### src/rtl/ifdef_cond_filter_pkg.sv
// Shared types for the conditional-compilation filter:
// token opcodes, error codes, FSM states, stack entry.
package ifdef_pkg;

  typedef enum logic [2:0] {
    OP_BODY   = 3'd0,
    OP_IFDEF  = 3'd1,
    OP_IFNDEF = 3'd2,
    OP_ELSIF  = 3'd3,
    OP_ELSE   = 3'd4,
    OP_ENDIF  = 3'd5,
    OP_DEFINE = 3'd6,
    OP_UNDEF  = 3'd7
  } op_t;

  typedef enum logic [1:0] {
    ERR_NONE     = 2'd0,
    ERR_OVERFLOW = 2'd1,
    ERR_ORPHAN   = 2'd2,
    ERR_UNTERM   = 2'd3
  } err_t;

  typedef enum logic [1:0] {
    ST_RUN   = 2'd0,
    ST_ERROR = 2'd1,
    ST_DONE  = 2'd2
  } state_t;

  typedef struct packed {
    logic active;
    logic taken;
    logic seen_else;
  } cond_t;

endpackage

### src/rtl/ifdef_cond_filter_if.sv
// Token stream bundle: upstream directive lexer side
// and downstream body-token consumer side.
interface ifdef_cond_filter_if #(
  parameter int MID_W     = 4,
  parameter int PAYLOAD_W = 8
);

  logic                 in_valid;
  logic                 in_ready;
  logic [2:0]           in_op;
  logic [MID_W-1:0]     in_mid;
  logic [PAYLOAD_W-1:0] in_payload;
  logic                 in_last;
  logic                 out_valid;
  logic                 out_ready;
  logic [PAYLOAD_W-1:0] out_payload;

  modport master (
    output in_valid,
    input  in_ready,
    output in_op,
    output in_mid,
    output in_payload,
    output in_last,
    input  out_valid,
    output out_ready,
    input  out_payload
  );

  modport slave (
    input  in_valid,
    output in_ready,
    input  in_op,
    input  in_mid,
    input  in_payload,
    input  in_last,
    output out_valid,
    input  out_ready,
    output out_payload
  );

endinterface

### src/rtl/ifdef_cond_filter_stack.sv
// Condition LIFO: one {active,taken,seen_else}
// entry per open `ifdef level.
module ifdef_cond_stack
  import ifdef_pkg::*;
#(
  parameter int DEPTH = 8,
  parameter int DW    = $clog2(DEPTH+1)
) (
  input  logic          clk,
  input  logic          rst_n,
  input  logic          push,
  input  logic          pop,
  input  logic          upd,
  input  cond_t         push_entry,
  input  cond_t         upd_entry,
  output cond_t         top,
  output logic [DW-1:0] depth,
  output logic          full,
  output logic          empty
);

  localparam int AW = (DEPTH > 1) ? $clog2(DEPTH) : 1;

  cond_t         mem [DEPTH];
  logic [DW-1:0] top_idx;

  assign full    = (depth == DW'(DEPTH));
  assign empty   = (depth == '0);
  assign top_idx = depth - DW'(1);
  assign top     = empty ? '0 : mem[top_idx[AW-1:0]];

  always_ff @(posedge clk or negedge rst_n) begin
    if (!rst_n) begin
      depth <= '0;
      for (int i = 0; i < DEPTH; i++) begin
        mem[i] <= '0;
      end
    end else if (push && !full) begin
      mem[depth[AW-1:0]] <= push_entry;
      depth              <= depth + DW'(1);
    end else if (pop && !empty) begin
      depth <= depth - DW'(1);
    end else if (upd && !empty) begin
      mem[top_idx[AW-1:0]] <= upd_entry;
    end
  end

endmodule

### src/rtl/ifdef_cond_filter.sv
// Streaming `ifdef filter: tracks macro state and nesting,
// forwards only BODY tokens that sit in active regions.
module ifdef_cond_filter
  import ifdef_pkg::*;
#(
  parameter int DEPTH     = 8,
  parameter int NMACRO    = 16,
  parameter int PAYLOAD_W = 8,
  parameter int MID_W     = $clog2(NMACRO),
  parameter int DW        = $clog2(DEPTH+1)
) (
  input  logic                clk,
  input  logic                rst_n,
  ifdef_cond_filter_if.slave  bus,
  output logic [DW-1:0]       depth,
  output logic [1:0]          err_code,
  output logic                done
);

  state_t               state;
  state_t               state_nx;
  err_t                 err_q;
  err_t                 err_nx;
  logic [NMACRO-1:0]    def_q;
  logic                 out_valid_q;
  logic [PAYLOAD_W-1:0] out_payload_q;

  logic          accept;
  logic          act;
  logic          dmid;
  logic          cval;
  op_t           op;
  logic          push;
  logic          pop;
  logic          upd;
  cond_t         push_e;
  cond_t         upd_e;
  cond_t         top;
  logic          full;
  logic          empty;
  logic          load;
  logic          def_we;
  logic          def_val;
  logic [DW-1:0] depth_after;

  ifdef_cond_stack #(
    .DEPTH (DEPTH),
    .DW    (DW)
  ) u_stack (
    .clk        (clk),
    .rst_n      (rst_n),
    .push       (push),
    .pop        (pop),
    .upd        (upd),
    .push_entry (push_e),
    .upd_entry  (upd_e),
    .top        (top),
    .depth      (depth),
    .full       (full),
    .empty      (empty)
  );

  assign bus.in_ready = (state != ST_RUN)
                      | ~out_valid_q
                      | bus.out_ready;

  assign accept = bus.in_valid & bus.in_ready;
  assign op     = op_t'(bus.in_op);
  assign act    = empty ? 1'b1 : top.active;
  assign dmid   = def_q[bus.in_mid];

  assign bus.out_valid   = out_valid_q;
  assign bus.out_payload = out_payload_q;
  assign err_code        = err_q;

  always_comb begin
    state_nx    = state;
    err_nx      = ERR_NONE;
    push        = 1'b0;
    pop         = 1'b0;
    upd         = 1'b0;
    push_e      = '0;
    upd_e       = '0;
    load        = 1'b0;
    def_we      = 1'b0;
    def_val     = 1'b0;
    cval        = 1'b0;
    depth_after = depth;
    unique case (1'b1)
      (accept && state == ST_RUN): begin
        unique case (op)
          OP_BODY: load = act;
          OP_IFDEF, OP_IFNDEF: begin
            cval   = (op == OP_IFNDEF) ? ~dmid : dmid;
            push_e = '{active:    act & cval,
                       taken:     ~act | cval,
                       seen_else: 1'b0};
            if (full) err_nx = ERR_OVERFLOW;
            else      push   = 1'b1;
          end
          OP_ELSIF: begin
            upd_e = '{active:    ~top.taken & dmid,
                      taken:     top.taken | dmid,
                      seen_else: top.seen_else};
            if (empty || top.seen_else) err_nx = ERR_ORPHAN;
            else                        upd    = 1'b1;
          end
          OP_ELSE: begin
            upd_e = '{active:    ~top.taken,
                      taken:     1'b1,
                      seen_else: 1'b1};
            if (empty || top.seen_else) err_nx = ERR_ORPHAN;
            else                        upd    = 1'b1;
          end
          OP_ENDIF: begin
            if (empty) err_nx = ERR_ORPHAN;
            else       pop    = 1'b1;
          end
          OP_DEFINE, OP_UNDEF: begin
            def_we  = act;
            def_val = (op == OP_DEFINE);
          end
          default: ;
        endcase
        if (push) depth_after = depth + DW'(1);
        if (pop)  depth_after = depth - DW'(1);
        // a stream that ends inside an open level is only
        // reported when the last token raised nothing else
        if (bus.in_last && err_nx == ERR_NONE &&
            depth_after != '0)
          err_nx = ERR_UNTERM;
        if (bus.in_last)            state_nx = ST_DONE;
        else if (err_nx != ERR_NONE) state_nx = ST_ERROR;
      end
      (accept && state == ST_ERROR): begin
        if (bus.in_last) state_nx = ST_DONE;
      end
      default: ;
    endcase
  end

  always_ff @(posedge clk or negedge rst_n) begin
    if (!rst_n) begin
      state <= ST_RUN;
    end else begin
      state <= state_nx;
    end
  end

  always_ff @(posedge clk or negedge rst_n) begin
    if (!rst_n) begin
      err_q <= ERR_NONE;
      def_q <= '0;
      done  <= 1'b0;
    end else begin
      if (err_q == ERR_NONE && err_nx != ERR_NONE)
        err_q <= err_nx;
      if (def_we)
        def_q[bus.in_mid] <= def_val;
      done <= accept & bus.in_last & (state != ST_DONE);
    end
  end

  always_ff @(posedge clk or negedge rst_n) begin
    if (!rst_n) begin
      out_valid_q   <= 1'b0;
      out_payload_q <= '0;
    end else if (load) begin
      out_valid_q   <= 1'b1;
      out_payload_q <= bus.in_payload;
    end else if (out_valid_q && bus.out_ready) begin
      out_valid_q <= 1'b0;
    end
  end

endmodule

### src/flat_wrapper.sv
// flat-port wrapper written by rule: the top's interface ports become plain ports
module ifdef_cond_filter_flat import ifdef_pkg::*;
#(
  parameter int DEPTH     = 8,
  parameter int NMACRO    = 16,
  parameter int PAYLOAD_W = 8,
  parameter int MID_W     = $clog2(NMACRO),
  parameter int DW        = $clog2(DEPTH+1)
)
  (clk, rst_n, depth, err_code, done, bus_in_valid, bus_in_ready, bus_in_op, bus_in_mid, bus_in_payload, bus_in_last, bus_out_valid, bus_out_ready, bus_out_payload);
  ifdef_cond_filter_if #(.MID_W(MID_W), .PAYLOAD_W(PAYLOAD_W)) bus_i ();
  input  logic clk;
  input  logic rst_n;
  output logic [DW-1:0] depth;
  output logic [1:0] err_code;
  output logic done;
  input wire logic [$bits(bus_i.in_valid)-1:0] bus_in_valid;
  output wire logic [$bits(bus_i.in_ready)-1:0] bus_in_ready;
  input wire logic [$bits(bus_i.in_op)-1:0] bus_in_op;
  input wire logic [$bits(bus_i.in_mid)-1:0] bus_in_mid;
  input wire logic [$bits(bus_i.in_payload)-1:0] bus_in_payload;
  input wire logic [$bits(bus_i.in_last)-1:0] bus_in_last;
  output wire logic [$bits(bus_i.out_valid)-1:0] bus_out_valid;
  input wire logic [$bits(bus_i.out_ready)-1:0] bus_out_ready;
  output wire logic [$bits(bus_i.out_payload)-1:0] bus_out_payload;
  assign bus_i.in_valid = bus_in_valid;
  assign bus_in_ready = bus_i.in_ready;
  assign bus_i.in_op = bus_in_op;
  assign bus_i.in_mid = bus_in_mid;
  assign bus_i.in_payload = bus_in_payload;
  assign bus_i.in_last = bus_in_last;
  assign bus_out_valid = bus_i.out_valid;
  assign bus_i.out_ready = bus_out_ready;
  assign bus_out_payload = bus_i.out_payload;
  ifdef_cond_filter #(.DEPTH(DEPTH), .NMACRO(NMACRO), .PAYLOAD_W(PAYLOAD_W), .MID_W(MID_W), .DW(DW)) u_core (.clk(clk), .rst_n(rst_n), .bus(bus_i), .depth(depth), .err_code(err_code), .done(done));
endmodule
### config.mk
export PLATFORM = ihp-sg13g2
export DESIGN_NAME = ifdef_cond_filter_flat
export DESIGN_NICKNAME = d
export VERILOG_FILES = /design/src/rtl/ifdef_cond_filter_pkg.sv /design/src/rtl/ifdef_cond_filter_if.sv /design/src/rtl/ifdef_cond_filter_stack.sv /design/src/rtl/ifdef_cond_filter.sv /design/src/flat_wrapper.sv
export SDC_FILE = /design/constraint.sdc
export NUM_CORES = 1
export LEC_CHECK = 0
export CAP_MARGIN = 15
export CORE_MARGIN = 24
export CORE_UTILIZATION = 34
export DETAILED_ROUTE_END_ITERATION = 10
export DONT_BUFFER_PORTS = 1
export HOLD_SLACK_MARGIN = 0.05
export PLACE_DENSITY = 0.63
export SYNTH_ARGS = -nofsm -noshare
export SYNTH_HDL_FRONTEND = slang
export SYNTH_SLANG_ARGS = --single-unit
### constraint.sdc
create_clock -name clk -period 1.5 [get_ports clk]
set_clock_uncertainty 0.15 [all_clocks]
set_input_delay 0.15 -clock clk [delete_from_list [all_inputs] [get_ports clk]]
set_output_delay 0.15 -clock clk [all_outputs]
set_load 0.02 [all_outputs]
==> out/qor.yml <==
die:
  fp.dieArea_um2: 34850
  placementRows: 36
  taps: 0
  core-area_um2: 18810
  top_level_ports: 37
  die_width_um: 186.7
  die_h_um: 186.7
  initial_core_util: 0.3476
setup_path:
  end_kind: "flop"
  cp_top_family: "multiplexers"
  cp.arrival_ns: 1.62
  worstPathRequired_ns: 1.56
  worst-path-max-fanout: 7
  max_stage_delay_ns: 0.25
  worstSetupPathType: "flop to flop"
  path_buf_inv: 3
  path_depth: 9
  critPathSlowestCell: "mux4_1"
  start_kind: "flop"
  rr_worst_depth: 9
  worstPathCellList: "buf_8 > mux4_1 > nor2_2 > mux2_2 > buf_8 > nand3_1 > buf_2 > a22oi_1 > a22oi_1"
timing:
  setup_viol: 34
  setup_ws_ns: -0.06620
  rsz0062_at_grt: "yes"
  tightest_slew_ns: 0.3415
  period_needed_ns: 1.566
  drv_slew: 0
  slew_headroom: 0.8638
  drv_fanout: 2
  worst_hold_slack_ns: 0.05151
  finalHoldViolations: 0
  fin_crit_sh: 1.044
  fmax_mhz: 638.5
route:
  antenna_left: 0
  drtPass1Iterations: 4
  wl_metal3_um: 6518
  vias_per_cell: 6.817
  wl_metal2_um: 7542
  drcViolationCount: 0
  avgRoutedWirePerCell_um: 29.66
  wl_metal4_um: 701
  routed_wl_um: 14770
  dr.first_iter.drc_count: 210
  vias: 3395
power:
  power.leakage_nw: 720.2
  irDropWorstVdd_mv: 26.95
  power_density_nw_per_um2: 495.5
global_routing:
  use_metal2: 0.1468
  grt_use_metal4: 0.0002614
  grt_max_degree: 59
  grt_pass1_vias: 3338
  grt-ovfl-total: 0
  grt_pass1_wl_um: 22830
  use_metal3: 0.09567
  busiest_layer: "Metal2"
  antenna_found_initial: 0
  grt_use_total: 0.05925
synthesis:
  synth_seq_area_share: 0.4345
  syn_area_um2: 6539
  yosys.area.top_type: "dfrbpq_1"
  avgSynthCellArea_um2: 17.16
  ys_ff_latch: 58
  synth.distinct_cells: 36
  synthFlopType: "dfrbpq_1"
  yosys_warnings: 1
  synthTopCellsByArea: "dfrbpq_1 43%, mux2_1 9.7%, nand3_1 5.5%, mux4_1 5.2%, nor2_1 4.1%"
  synth_top_area_share: 0.4345
  syn_nets: 401
  yosys-top-cells-count: "58 x dfrbpq_1, 40 x nand3_1, 37 x nor2_1, 35 x mux2_1, 25 x nand2_1"
  syn-instance-count: 381
  synth.most_common_cell: "dfrbpq_1"
layout:
  synthToLayoutAreaGrowth_pct: 22.78
  layout-drive-gt1-share: 0.1888
  multi_input_comb_area_um2: 3355
  insertedDiodeCount: 0
  fin_nets: 514
  fillers: 1142
  regArea_um2: 2849
  final_cells: 498
clocking:
  clk_latency_ns: 0.34
  path_clk_slew_ns: 0.03
  root_buffer: "buf_4"
  h-tree-depth: 4
  clock_sinks: 58
  cts_tree: "built"
  cts_buffers: 17
  clk_path_buf_depth: 2
place:
  post-place-cells: 432
  place_hpwl_um: 10690
  place.gp.congestion: 0.5121
  io_buffers: 0
job:
  cap_violations: 0
run_status:
  violations: "fanout limit, setup timing"
  status: "finished with violations"
min_path:
  holdCritPathClass: "input pin to flop"
  hold_path_depth: 5
-- final cells by class --
| class | instances | area share |
|---|---|---|
| repair buffers | 125 | 0.1663 |
| clock inverters | 6 | 0.004068 |
| multi-input cells | 280 | 0.4179 |
| inverters | 12 | 0.008136 |
| clock buffers | 17 | 0.04881 |
| flip-flops and latches | 58 | 0.3548 |
-- logic make-up (layout without fill, tap and decap cells) --
logic type             Yosys count  after routing  synth area share
AND/OR/NAND/NOR                178            178            0.2464
flip-flops                      58             58            0.4345
multiplexers                    46             46            0.1557
XOR/XNOR                         4              4          0.008880
buffers and inverters           43            160           0.07603
AO/OA/AOI/OAI                   52             52           0.07845
-- layer usage --
layer | vias up | share of wire
Metal1 | 1652 | -
Metal2 | 1609 | 0.51
Metal3 | 132 | 0.44
Metal4 | 2 | 0.047
Metal5 | - | 0.00061
-- power by group --
group	internal, mW	switching, mW	total (mW)
registers	2.11	0.0265	2.14
clock network	0.815	0.461	1.28
logic	0.272	0.288	0.560
total	3.20	0.775	3.98
-- worst register-to-register path, stage by stage, from the launching register on --
cell,delay (ns)
dfrbpq_2,0.23
buf_8,0.10
mux4_1,0.25
nor2_2,0.06
mux2_2,0.19
buf_8,0.11
nand3_1,0.08
buf_2,0.10
a22oi_1,0.09
a22oi_1,0.08
-- registers in the layout, summed over array words and instances, names as in the netlist --
name,count
u_core.u_stack.mem,24
u_core.bus.out_valid,1
u_core.bus.out_payload,8
u_core.def_q,16
u_core.u_stack.depth,4
u_core.state,2
u_core.done,1
u_core.err_code,2
-- final timing paths --
kind / from / endpoint / slack (ns)
worst max-delay path: u_core.u_stack.depth[1] / u_core.u_stack.mem[20] / -0.07
worst min-delay path: bus_in_mid[3] / u_core.def_q[4] / 0.05
worst max register to register: u_core.u_stack.depth[1] / u_core.u_stack.mem[20] / -0.07
worst min register to register: u_core.u_stack.mem[0] / u_core.u_stack.mem[0] / 0.13
max in group asynchronous: rst_n / u_core.bus.out_payload[4] / 0.81
min in group asynchronous: rst_n / u_core.u_stack.mem[13] / 0.35
-- stage by stage --
step | area [µm²] | setup slack, ns | setup TNS, ns | util | total power, mW
5_1_grt | 8029 | -0.1623 | -3.894 | 0.4268 | 4.109
2_1_floorplan | 6561 | -0.1150 | -0.6566 | - | 2.540
6_report | 8029 | -0.06620 | -0.9237 | 0.4268 | 3.978
3_5_place_dp | 6800 | -0.09419 | -1.468 | 0.3615 | 2.591
4_1_cts | 7751 | -0.03624 | -0.3595 | 0.4120 | 3.928
3_3_place_gp | 6800 | -0.04800 | -0.4887 | 0.3615 | 2.584
-- cell usage in the layout (no fill, tap or decap), types with 2 or more instances in the layout --
master         count
nand4_1           11
or2_1              2
buf_4              8
or4_1              4
a21oi_2            3
dfrbpq_1          54
o21ai_1           24
xor2_1             3
and4_1             2
nor2b_1            5
nor2_2            17
mux2_1            35
nor2_1            21
mux4_1             9
nor4_2             6
buf_2             18
a221oi_1           2
nand2_2            3
nand3_1           40
and2_1             6
a22oi_1           13
nand2b_1          14
a21oi_1            8
nand3b_1           2
dlygate4sd3_1     23
and2_2             4
nand2_1           24
mux2_2             2
buf_1             70
nor3_1             9
dfrbpq_2           4
buf_8             22
inv_1             18
-- repair_timing --
| action | 4_1_cts | 5_1_grt |
|---|---|---|
| setup buffers | 10 | 9 |
| gates resized for setup | 11 | 38 |
| pin swaps | 10 | 20 |
| hold buffers | 22 | 2 |
| hold endpoints to repair | 93 | 58 |
| setup endpoints to repair | 43 | 53 |
Note: power is estimated with default switching activity, not from simulation.
